<file path="src/rtl/pwm_array_pkg.sv">
// Shared types and helpers for the pwm_array PWM generator.
// PWM_CENTER_ALIGNED_EN selects the up/down counter mode in pwm_timebase.
package pwm_array_pkg;

   typedef enum logic {
      DirUp   = 1'b0,
      DirDown = 1'b1
   } dir_e;

   // Largest duty value; edge-aligned counting stops one short of it.
   function automatic int unsigned max_count(input int unsigned res);
      return (32'd1 << res) - 32'd1;
   endfunction

   function automatic int unsigned idx_width(input int unsigned n);
      return (n > 1) ? $clog2(n) : 1;
   endfunction

endpackage

</file>
<file path="src/rtl/pwm_timebase.sv">
// Shared prescaler and period counter; flags the period boundary tick.
// Define PWM_CENTER_ALIGNED_EN for up/down counting (period of 2*MAX ticks).
module pwm_timebase
   import pwm_array_pkg::*;
#(
   parameter int unsigned RES        = 8,
   parameter int unsigned PRESCALE_W = 12
) (
   input  logic                  clk,
   input  logic                  rst_n,
   input  logic [PRESCALE_W-1:0] prescale_i,
   output logic [RES-1:0]        cnt_o,
   output logic                  boundary_o
);

   localparam logic [RES-1:0] MaxCnt  = RES'(max_count(RES));
   localparam logic [RES-1:0] LastCnt = MaxCnt - RES'(1);

   logic [PRESCALE_W-1:0] pre_cnt_q, pre_cnt_d;
   logic [RES-1:0]        cnt_q, cnt_d;
   logic                  tick;

   // >= so that lowering prescale below pre_cnt ticks on the next cycle
   always_comb begin
      tick      = (pre_cnt_q >= prescale_i);
      pre_cnt_d = tick ? '0 : pre_cnt_q + PRESCALE_W'(1);
   end

`ifdef PWM_CENTER_ALIGNED_EN
   dir_e dir_q, dir_d;

   always_comb begin
      cnt_d      = cnt_q;
      dir_d      = dir_q;
      boundary_o = 1'b0;
      if (tick) begin
         if (dir_q == DirUp) begin
            cnt_d = cnt_q + RES'(1);
            if (cnt_q == LastCnt) begin
               dir_d = DirDown;
            end
         end else begin
            cnt_d = cnt_q - RES'(1);
            if (cnt_q == RES'(1)) begin
               dir_d      = DirUp;
               boundary_o = 1'b1;
            end
         end
      end
   end

   always_ff @(posedge clk or negedge rst_n) begin
      if (!rst_n) begin
         dir_q <= DirUp;
      end else begin
         dir_q <= dir_d;
      end
   end
`else
   always_comb begin
      cnt_d      = cnt_q;
      boundary_o = 1'b0;
      if (tick) begin
         if (cnt_q == LastCnt) begin
            cnt_d      = '0;
            boundary_o = 1'b1;
         end else begin
            cnt_d = cnt_q + RES'(1);
         end
      end
   end
`endif

   always_ff @(posedge clk or negedge rst_n) begin
      if (!rst_n) begin
         pre_cnt_q <= '0;
         cnt_q     <= '0;
      end else begin
         pre_cnt_q <= pre_cnt_d;
         cnt_q     <= cnt_d;
      end
   end

   assign cnt_o = cnt_q;

endmodule

</file>
<file path="src/rtl/pwm_array.sv">
// Multi-channel PWM with double-buffered duties committed at the period boundary.
// PWM_CENTER_ALIGNED_EN (see pwm_timebase) switches to center-aligned counting.
module pwm_array
   import pwm_array_pkg::*;
#(
   parameter int unsigned CHANNELS   = 16,
   parameter int unsigned RES        = 8,
   parameter int unsigned PRESCALE_W = 12
) (
   input  logic                               clk,
   input  logic                               rst_n,
   input  logic [CHANNELS-1:0]                en_out,
   input  logic [CHANNELS-1:0]                en_pwm,
   input  logic [PRESCALE_W-1:0]              prescale,
   input  logic                               duty_we,
   input  logic [idx_width(CHANNELS)-1:0]     duty_ch,
   input  logic [RES-1:0]                     duty_data,
   output logic [CHANNELS-1:0]                pwm_out,
   output logic                               period_tick
);

   localparam int unsigned IdxW = idx_width(CHANNELS);

   logic [RES-1:0]      cnt;
   logic                boundary;
   logic [RES-1:0]      shadow_q [CHANNELS];
   logic [RES-1:0]      shadow_d [CHANNELS];
   logic [RES-1:0]      active_q [CHANNELS];
   logic [RES-1:0]      active_d [CHANNELS];
   logic [CHANNELS-1:0] pwm_q, pwm_d;
   logic                period_tick_q;

   pwm_timebase #(
      .RES        (RES),
      .PRESCALE_W (PRESCALE_W)
   ) u_timebase (
      .clk        (clk),
      .rst_n      (rst_n),
      .prescale_i (prescale),
      .cnt_o      (cnt),
      .boundary_o (boundary)
   );

   // Active loads from shadow_d so a write on the boundary cycle commits at once.
   // Out-of-range duty_ch values never match an index and are dropped.
   always_comb begin
      for (int i = 0; i < CHANNELS; i++) begin
         shadow_d[i] = shadow_q[i];
         if (duty_we && (duty_ch == IdxW'(i))) begin
            shadow_d[i] = duty_data;
         end
         active_d[i] = boundary ? shadow_d[i] : active_q[i];
         pwm_d[i]    = en_out[i] & (~en_pwm[i] | (cnt < active_q[i]));
      end
   end

   always_ff @(posedge clk or negedge rst_n) begin
      if (!rst_n) begin
         for (int i = 0; i < CHANNELS; i++) begin
            shadow_q[i] <= '0;
            active_q[i] <= '0;
         end
         pwm_q         <= '0;
         period_tick_q <= 1'b0;
      end else begin
         for (int i = 0; i < CHANNELS; i++) begin
            shadow_q[i] <= shadow_d[i];
            active_q[i] <= active_d[i];
         end
         pwm_q         <= pwm_d;
         period_tick_q <= boundary;
      end
   end

   assign pwm_out     = pwm_q;
   assign period_tick = period_tick_q;

endmodule
</file>
<file path="config.mk">
export PLATFORM = ihp-sg13g2
export DESIGN_NAME = pwm_array
export DESIGN_NICKNAME = d
export VERILOG_FILES = /design/src/rtl/pwm_array_pkg.sv /design/src/rtl/pwm_timebase.sv /design/src/rtl/pwm_array.sv
export SDC_FILE = /design/constraint.sdc
export NUM_CORES = 1
export LEC_CHECK = 0
export BUFFER_PORTS_ARGS = -buffer_cell sg13g2_buf_4
export CELL_PAD_IN_SITES_DETAIL_PLACEMENT = 1
export CELL_PAD_IN_SITES_GLOBAL_PLACEMENT = 2
export CORE_ASPECT_RATIO = 0.5
export CORE_MARGIN = 20
export CORE_UTILIZATION = 47
export DETAILED_ROUTE_END_ITERATION = 8
export PLACE_DENSITY_LB_ADDON = 0.25
export SLEW_MARGIN = 5
export SYNTH_ARGS = -nofsm -noshare
export SYNTH_HDL_FRONTEND = slang
export SYNTH_HIERARCHICAL = 1
export SYNTH_SLANG_ARGS = --single-unit
</file>
<file path="constraint.sdc">
create_clock -name clk -period 3 [get_ports clk]
set_input_delay 0.45 -clock clk [delete_from_list [all_inputs] [get_ports clk]]
set_output_delay 0.45 -clock clk [all_outputs]
set_load 0.03 [all_outputs]
</file>
==> metrics.csv, run 1 <==
stage,metric,value,unit
clock_tree,cts_buffers,46,
synth,synthesis.nets,1276,
synth,synth_cell_types,37,
pwr,p_per_area,377.4,nW/um2
route,drtPass1Iterations,4,
setup_path,crit_family,simple AND/OR/NAND/NOR gates,
route,vias,9449,
synth,synthXorXnorAreaFrac,0.7489,%
timing,drv_fanout,0,
global_routing,grt_pass1_wl,75730,um
timing,finalClockSkew,0.005149,ns
layout,syn2layout_area_growth,13.27,%
pwr,p_int,8.781,mW
timing,report.final.slew_viol_count,0,
setup_path,critPathKind,input pin to flip-flop,
pwr,power.total,10.77,mW
layout,n_antenna_cell,0,
floorplan,die-width,367.4,um
timing,max_freq,0.4754,GHz
layout,multi_input_area,9488,um2
synth,synthesis.area,25200,um2
synth,synth_compound_area_share,8.146,%
clock_tree,ctsHoldBuffers,0,
setup_path,crit_chain,buf_4 -> nor2b_2 -> a221oi_1 -> a221oi_1 -> or4_1 -> a21oi_2 -> nor2b_1 -> buf_8 -> buf_1 -> buf_2 -> mux2_1,
synth,ys_ff_latch,293,
placed_design,place_congestion,0.5030,
floorplan,die_area,74860,um2
synth,syn_inst,1217,
timing,rsz0062_at_grt,no,
synth,synth.yosys.warnings,4,
clock_tree,clkTransAtPathRegs,0.02,ns
setup_path,critPathMaxFanout,8,
clock_tree,cts-root-buf,buf_16,
route,viasPerCell,6.773,
pwr,p_leak,1547,nW
setup_path,crit_path_frequent_cell,a221oi_1,
clock_tree,htree_levels,3,
floorplan,nWellTaps,0,
pwr,pwr-share-clk,33.4,%
timing,fin_crit_sh,70.11,%
route,wl_per_cell,35.14,um
pwr,max-vdd-ir-drop,0.008385,V
global_routing,grt_max_degree,9,
clock_tree,post_cts.repair.setup_buffers,0,
pwr,p_sw,1.989,mW
synth,ys_seq_area_share,56.97,%
placed_design,dp_cells,1345,
min_path,holdCritPathClass,flip-flop to flip-flop,
timing,setup_tns,0,ns
synth,yosys.area_share.simple,12.40,%
global_routing,grt_usage,8.499,%
route,drt_iter0_drc,350,
outcome,status,finished clean,
layout,drive_above_1_share,14.62,%
pwr,switching_share,18.47,%
layout,fin_nets,1452,
floorplan,row_count,42,
timing,finalCriticalPeriod,2.103,ns
pwr,pwr-share-seq,55.8,%
floorplan,initial_utilization,48.55,%
clock_tree,cts.sinks,293,
global_routing,grt_pass1_vias,10410,
floorplan,fp.dieH,203.7,um
setup_path,arrival,2.25,ns
setup_path,worst_setup_path_end_kind,flip-flop,
setup_path,startpoint_type,input pin,
flow_run,drv_cap,0,
layout,final_area,28540,um2
synth,synth_comb_area_leader,multiplexers,
timing,tightest_slew,0.6950,ns
floorplan,io_pins,76,
placed_design,dpl-instance-area,26290,um2
setup_path,slowest_stage,or4_1,
setup_path,slowest_delay,0.34,ns
placed_design,io_buffers,75,
clock_tree,cts_tree,done,
setup_path,critPathRequiredTime,3.15,ns
clock_tree,cts.path.max_buffers,3,
layout,fin_cells,1395,
synth,synth.area.mux_share,16.35,%
route,drc,0,
timing,finalSetupViolations,0,
timing,hold_viol_final,0,
clock_tree,clock_latency,0.27,ns
setup_path,cp.buffers_inverters,4,
pwr,comb_power_share,10.7,%
clock_tree,cts_resized,0,
global_routing,grt_overflow,0,
timing,slew_headroom,72.28,%
synth,ys.flop_type,dfrbpq_1,
timing,layout_setup_ws,0.8966,ns
layout,seqCellArea,14350,um2
global_routing,antenna_found_initial,0,
placed_design,hpwl,36580,um
placed_design,dpl_worst_slack,0.6042,ns
layout,nFillCells,3066,
route,routed_wl,49030,um
route,antenna_left,0,
synth,syn_avg_cell_area,20.70,um2
floorplan,core,51900,um2
-- cells by family (layout without fill, tap and decap cells) --
kind of cell / after synthesis / count (layout)
muxes: 223 / 223
and+or+nand+nor: 348 / 348
DFF: 293 / 293
xor gates and xnor gates: 13 / 13
buffers and inverters: 140 / 318
AOI/OAI and AO/OA: 200 / 200
-- layout by cell type, fill, tap and decap left out, drive strengths merged, types with 7 or more instances in the layout --
cell / instances
nor2: 63
nand3b: 19
o21ai: 108
nand2: 73
and2: 16
dfrbpq: 293
xnor2: 7
a22oi: 37
nand3: 10
buf: 259
nand2b: 71
a221oi: 28
a21oi: 23
nor2b: 49
inv: 59
nand4: 8
mux2: 223
nor4: 12
nor3: 21
-- synth_stat cells (8+ instances only) --
cell	instances	share of area [%]
dfrbpq_1	293	57
mux2_1	182	13
o21ai_1	108	3.9
nand2_1	72	2.1
nand2b_1	70	2.5
inv_1	54	1.2
nor2_1	53	1.5
nor2b_1	47	1.7
mux2_2	41	3.2
a22oi_1	37	1.6
buf_1	34	0.98
a221oi_1	28	1.6
a21oi_1	22	0.79
buf_4	22	1.3
nand3b_1	19	0.96
nor3_1	17	0.61
and2_1	16	0.58
buf_8	15	1.4
buf_2	10	0.36
nand3_1	10	0.36
nor2_2	10	0.43
nor4_1	10	0.43
nand4_1	8	0.35
-- registers in the layout (all words and copies together), names as in the netlist --
signal / count
u_timebase/cnt_o: 8
shadow_q: 128
pwm_out: 16
active_q: 128
u_timebase/pre_cnt_q: 12
period_tick: 1
-- through the flow --
stage / hold WS (ns) / utilization, %
2_1_floorplan: 0.2905 / -
3_3_place_gp: 0.3045 / 50.67
3_5_place_dp: 0.3074 / 50.67
4_1_cts: 0.2804 / 55.00
5_1_grt: 0.2724 / 55.00
6_report: 0.3139 / 55.00
-- routing by layer --
| layer | vias up | global-route usage [%] | routed length, um |
|---|---|---|---|
| Metal1 | 4805 | - | - |
| Metal2 | 4545 | 20.11 | 25680 |
| Metal3 | 99 | 14.42 | 22790 |
| Metal4 | 0 | 0.05696 | 562 |
| Metal5 | - | 0 | 0 |
-- worst min-delay path, stage by stage (launching register included) --
cell and delay (ns):
dfrbpq_1 0.17, inv_1 0.04, o21ai_1 0.06
-- final timing paths --
path | startpoint | depth (start not counted) | slack [ns] | endpoint
setup / recovery | prescale[0] | 11 | 0.90 | active_q[68]
hold / removal | active_q[50] | 2 | 0.31 | active_q[50]
setup reg to reg | u_timebase/pre_cnt_q[1] | 10 | 0.90 | active_q[68]
hold reg to reg | active_q[50] | 2 | 0.31 | active_q[50]
max in group asynchronous | rst_n | 5 | 1.62 | active_q[70]
min in group asynchronous | rst_n | 1 | 0.41 | shadow_q[60]
-- cell type report --
class	count	area share [%]
Sequential cell	293	50.29
Inverter	59	1.208
Clock buffer	50	7.870
Timing Repair Buffer	209	7.387
Multi-Input combinational cell	784	33.24
-- power groups by stage --
stage               sequential (mW)  combinational, mW  clock (mW)
floorplan                      6.01              0.797           0
global placement               6.04               1.11           0
detailed placement             6.05               1.15           0
CTS                            6.01               1.17        3.63
global route                   6.04               1.27        3.77
finish                         6.01               1.16        3.60
Power figures use the tool's default switching activity.
==> run 2, diff against run 1 <==
- CORE_UTILIZATION: 47 -> 44
- clock period: 3 -> 2 ns (I/O delays scaled with it)
==> run 2 against run 1 <==
  * Clock skew up 0.00054 ns
  * Flip-flop and latch count unchanged
  * Utilization down 3.6 points
  * Hold slack worse by 0.14 ns
  * Combinational power up 47%
  * Largest power group unchanged
  * Highest routed layer unchanged
==> metrics.csv, run 2 (synthesis results as in run 1) <==
stage,metric,value,unit,change
setup_path,startpoint_type,flip-flop,,
pwr,pwr-share-clk,33.4,%,about the same
min_path,holdPathStages,3,,+1
timing,layout_setup_ws,0.1862,ns,-0.7104 ns
global_routing,grt_usage,8.108,%,-0.39 points
clock_tree,clkTransAtPathRegs,0.02,ns,about the same
placed_design,dpl_worst_slack,0.06358,ns,-0.5406 ns
min_path,hold_end,pwm_out[11],,
setup_path,r2r_slack,0.19,ns,-0.71 ns
clock_tree,cts_tree,done,,
clock_tree,cts.sinks,293,,unchanged
clock_tree,cts_buffers,46,,unchanged
timing,tightest_slew,0.3715,ns,-0.3234 ns
clock_tree,ctsHoldBuffers,0,,unchanged
route,antenna_left,0,,unchanged
min_path,holdCritPathClass,input pin to flip-flop,,
placed_design,io_buffers,75,,unchanged
global_routing,grt_max_degree,9,,unchanged
floorplan,nWellTaps,0,,unchanged
global_routing,grt_overflow,0,,unchanged
floorplan,io_pins,76,,unchanged
global_routing,grt_pass1_wl,76140,um,+0.54%
pwr,pwr-share-seq,56.0,%,+0.2 points
layout,n_antenna_cell,0,,unchanged
timing,drv_fanout,0,,unchanged
timing,hold_viol_final,0,,unchanged
floorplan,fp.dieH,209.2,um,+2.7%
clock_tree,cts.path.max_buffers,3,,unchanged
floorplan,row_count,44,,+4.8%
route,routed_wl,49400,um,+0.77%
clock_tree,htree_levels,3,,unchanged
timing,slew_headroom,85.18,%,+13 points
floorplan,die-width,378.4,um,+3.0%
route,viasPerCell,6.637,,-2.0%
route,drc,0,,unchanged
pwr,p_int,13.18,mW,+50%
timing,rsz0062_at_grt,no,,
pwr,p_leak,1799,nW,+16%
route,drt_iter0_drc,297,,-15%
timing,fin_crit_sh,90.69,%,
outcome,status,finished clean,,
placed_design,hpwl,36930,um,+0.96%
placed_design,dp_cells,1378,,+2.5%
pwr,power.total,16.11,mW,+50%
timing,max_freq,0.5513,GHz,
pwr,p_sw,2.922,mW,+47%
layout,final_area,28890,um2,+1.2%
setup_path,critPathKind,flip-flop to flip-flop,,
route,wl_per_cell,34.60,um,-1.6%
placed_design,dpl-instance-area,26640,um2,+1.3%
timing,finalCriticalPeriod,1.814,ns,
timing,finalSetupViolations,0,,unchanged
timing,report.final.slew_viol_count,0,,unchanged
layout,fin_cells,1428,,+2.4%
global_routing,antenna_found_initial,0,,unchanged
layout,fin_nets,1485,,+2.3%
pwr,switching_share,18.14,%,-0.33 points
setup_path,arrival,1.94,ns,-0.31 ns
pwr,comb_power_share,10.6,%,about the same
clock_tree,clock_latency,0.27,ns,about the same
setup_path,critPathMaxFanout,8,,unchanged
timing,whs,0.1767,ns,-0.1372 ns
layout,drive_above_1_share,15.48,%,+0.85 points
layout,mostFrequentLayoutCells,"dfrbpq_1 (293), mux2_1 (182), buf_1 (138)",,
layout,syn2layout_area_growth,14.64,%,
layout,final_common_cell,dfrbpq_1,,
setup_path,worst_setup_path_end_kind,flip-flop,,
floorplan,core,56200,um2,+8.3%
clock_tree,cts-root-buf,buf_16,,
pwr,max-vdd-ir-drop,0.008939,V,+6.6%
placed_design,place_congestion,0.4795,,-4.7%
route,vias,9478,,+0.31%
setup_path,r2r_cells,11,,+1
floorplan,die_area,79170,um2,+5.8%
floorplan,initial_utilization,44.83,%,-3.7 points
layout,fin_util,51.39,%,-3.6 points
setup_path,r2r_start,u_timebase/pre_cnt_q[1],,
setup_path,critPathRequiredTime,2.13,ns,-1.02 ns
clock_tree,post_cts.repair.setup_buffers,0,,unchanged
timing,finalClockSkew,0.005693,ns,+0.0005445 ns
route,drtPass1Iterations,4,,unchanged
clock_tree,cts_resized,0,,unchanged
timing,setup_tns,0,ns,unchanged
min_path,hold_start,en_out[11],,
pwr,p_per_area,557.6,nW/um2,+48%
flow_run,drv_cap,0,,unchanged
setup_path,reg2reg_to,active_q[2],,
global_routing,grt_pass1_vias,10630,,+2.1%
run 2: cell count changes in the layout (fill, tap and decap cells not counted):
cell	change
buf_2	+10
buf_8	+4
buf_1	+16
buf_4	+3
run 2: metal layers:
metal	vias up	track usage, %	wire length (um)
Metal1	4883	-	-
Metal5	-	0	0
Metal2	4520	18.58	25650
Metal3	75	14.24	23310
Metal4	0	0	443
run 2: worst max path at each step:
stage / start / slack [ns] / end
after floorplan: prescale[0] / 0.06 / active_q[11]
after global placement: prescale[0] / 0.11 / active_q[70]
after detailed placement: prescale[0] / 0.06 / active_q[2]
after CTS: u_timebase/pre_cnt_q[1] / 0.16 / active_q[2]
after global routing: u_timebase/pre_cnt_q[2] / 0.03 / active_q[2]
final: u_timebase/pre_cnt_q[1] / 0.19 / active_q[2]
run 2: power by group through the flow:
stage | Combinational, mW | Clock, mW | Sequential, mW
3_3_place_gp | 1.67 | 0 | 9.06
5_1_grt | 1.88 | 5.64 | 9.07
3_5_place_dp | 1.71 | 0 | 9.08
4_1_cts | 1.73 | 5.42 | 9.03
2_1_floorplan | 1.20 | 0 | 9.02
6_report | 1.71 | 5.37 | 9.02
run 2: cell type report:
| class | count | area (um2) |
|---|---|---|
| Fill cell | 3403 | 27320 |
| Multi-Input combinational cell | 784 | 9488 |
| Timing Repair Buffer | 242 | 2453 |
| Inverter | 59 | 344.7 |
| Clock buffer | 50 | 2246 |
| Sequential cell | 293 | 14350 |
run 2: worst max-delay path, cell delays in order (launching register included):
cell,delay [ns]
dfrbpq_1,0.27
inv_8,0.04
a221oi_1,0.14
a221oi_1,0.15
or4_1,0.26
a21oi_2,0.07
nor2b_1,0.14
buf_8,0.13
buf_2,0.13
buf_1,0.18
nand2_1,0.09
o21ai_1,0.06
==> run 3, diff against run 2 <==
- MAX_ROUTING_LAYER: unset -> Metal4
- SETUP_SLACK_MARGIN: unset -> 0.4
==> run 3 against run 2 <==
  * Flip-flop and latch count did not move
  * Sequential share of layout area fell by 1.4 points
  * Die area did not move
  * Combinational power rose by 5%
  * Cell area rose by 3.0%
  * First-iteration DRC count fell by 9.1%
  * Power rose by 0.64%
  * Via count rose by 0.26%
  * Global-route usage rose by 3.3 points
  * Clock skew barely moved
  * Setup slack improved by 0.17 ns
  * Routed wire length rose by 3.1%
==> metrics.csv, run 3 (synthesis results as in run 1) <==
stage,metric,value,unit,change
timing,slew_headroom,82.26,%,-2.9 points
clock_tree,clock_latency,0.27,ns,about the same
timing,fin_crit_sh,82.30,%,-8.4 points
route,drt_iter0_drc,270,,-9.1%
placed_design,io_buffers,75,,unchanged
timing,finalClockSkew,0.006101,ns,+0.0004079 ns
flow_run,drv_cap,0,,unchanged
layout,seqCellArea,14360,um2,about the same
global_routing,grt_pass1_wl,77900,um,+2.3%
pwr,p_per_area,544.6,nW/um2,-2.3%
setup_path,cp-startpoint,u_timebase/pre_cnt_q[2],,
floorplan,fp.dieH,209.2,um,unchanged
setup_path,critPathRequiredTime,2.15,ns,+0.02 ns
layout,nFillCells,3349,,-1.6%
floorplan,nWellTaps,0,,unchanged
clock_tree,ctsHoldBuffers,0,,unchanged
clock_tree,cts_buffers,46,,unchanged
global_routing,grt_max_degree,9,,unchanged
global_routing,antenna_found_initial,0,,unchanged
timing,tightest_slew,0.4449,ns,+0.07336 ns
route,vias,9503,,+0.26%
timing,report.final.slew_viol_count,0,,unchanged
clock_tree,cts.path.max_buffers,3,,unchanged
floorplan,die_area,79170,um2,unchanged
route,viasPerCell,6.618,,-0.29%
clock_tree,htree_levels,3,,unchanged
route,drtPass1Iterations,5,,+1
min_path,holdCritPathClass,input pin to flip-flop,,
layout,final_common_cell,dfrbpq_1,,
timing,finalSetupViolations,0,,unchanged
placed_design,place_congestion,0.5916,,+23%
global_routing,grt_pass1_vias,10630,,+0.019%
layout,syn2layout_area_growth,18.13,%,
clock_tree,cts-root-buf,buf_16,,
floorplan,row_count,44,,unchanged
floorplan,die-width,378.4,um,unchanged
layout,mostFrequentLayoutCells,"dfrbpq_1 (289), mux2_1 (182), buf_1 (125)",,
timing,setup_tns,0,ns,unchanged
setup_path,worst_setup_path_end_kind,flip-flop,,
timing,rsz0062_at_grt,yes,,
setup_path,arrival,1.80,ns,-0.14 ns
layout,drive_above_1_share,18.38,%,+2.9 points
timing,drv_fanout,0,,unchanged
global_routing,grt_usage,11.45,%,+3.3 points
floorplan,io_pins,76,,unchanged
timing,finalCriticalPeriod,1.646,ns,-0.1679 ns
layout,n_antenna_cell,0,,unchanged
placed_design,hpwl,37410,um,+1.3%
clock_tree,clkTransAtPathRegs,0.02,ns,about the same
layout,fin_nets,1493,,+0.54%
clock_tree,cts.sinks,293,,unchanged
clock_tree,cts_tree,done,,
floorplan,initial_utilization,44.83,%,unchanged
floorplan,core,56200,um2,unchanged
timing,hold_viol_final,0,,unchanged
setup_path,startpoint_type,flip-flop,,
setup_path,critPathKind,flip-flop to flip-flop,,
pwr,power.total,16.21,mW,+0.64%
setup_path,critPathMaxFanout,8,,unchanged
route,drc,0,,unchanged
min_path,hold_start,en_out[1],,
pwr,max-vdd-ir-drop,0.008149,V,-8.8%
layout,multi_input_area,9556,um2,+0.73%
global_routing,grt_overflow,0,,unchanged
setup_path,r2r_start,u_timebase/pre_cnt_q[2],,
route,wl_per_cell,35.47,um,+2.5%
route,antenna_left,0,,unchanged
outcome,status,finished clean,,
pwr,p_leak,1772,nW,-1.5%
route,routed_wl,50930,um,+3.1%
timing,max_freq,0.6076,GHz,+10%
run 3: cell count changes in the layout (fill, tap and decap cells not counted), sizes merged:
| cell | previous run | this run |
|---|---|---|
| buf | 292 | 300 |
run 3: area by class of cell:
type,instances,share of cell area [%]
multi-input combinational,784,32.11
clock buffer,50,7.546
inverter,59,1.170
timing repair buffer,250,10.93
sequential,293,48.25
run 3: path summary, 6_finish.rpt:
| path | slack, ns | end | depth (start not counted) |
|---|---|---|---|
| min reg2reg | 0.32 | active_q[56] | 1 |
| max in group asynchronous | 1.00 | active_q[101] | 4 |
| min | 0.18 | pwm_out[1] | 3 |
| max | 0.35 | active_q[80] | 10 |
| min in group asynchronous | 0.37 | active_q[10] | 2 |
| max reg2reg | 0.35 | active_q[80] | 10 |
run 3: critical path, stage by stage, from the launching register on:
cell	delay (ns)
dfrbpq_2	0.20
nand2b_1	0.08
o21ai_1	0.12
a221oi_1	0.14
or4_1	0.25
a21oi_2	0.08
nor2b_2	0.17
buf_8	0.14
buf_16	0.10
buf_1	0.08
mux2_1	0.15
run 3: where the power goes:
part           switching (mW)  internal [mW]  total [mW]
registers               0.210           8.80        9.01
clock network            1.80           3.60        5.40
logic                   0.981          0.813        1.79
run 3: timing repair:
item	CTS	global route
setup endpoints to repair	135	141
endpoints found under the hold margin	0	0
pin swaps	8	5
setup buffers	7	10
gates resized for setup	65	32
run 3: per-stage QoR:
| step | instances | cell area [um2] | worst slack (ns) | hold WS (ns) | utilization, % |
|---|---|---|---|---|---|
| 3_5_place_dp | 1369 | 26580 | 0.07073 | 0.3119 | 47.29 |
| 3_3_place_gp | 1369 | 26580 | 0.09500 | 0.3037 | 47.29 |
| 5_1_grt | 1436 | 29770 | 0.2734 | 0.1304 | 52.96 |
| 2_1_floorplan | 1217 | 25360 | 0.2622 | 0.2902 | - |
| 6_report | 1436 | 29770 | 0.3541 | 0.1769 | 52.96 |
| 4_1_cts | 1426 | 29430 | 0.3361 | 0.1337 | 52.36 |
run 3: per-layer routing:
layer   routed length [um]  up-vias  global-route usage, %
Metal1                   -     4890                      -
Metal2               26490     4541                  19.22
Metal3               23920       72                  14.39
Metal4                 527        0                      0
Metal5                   0        -                      -
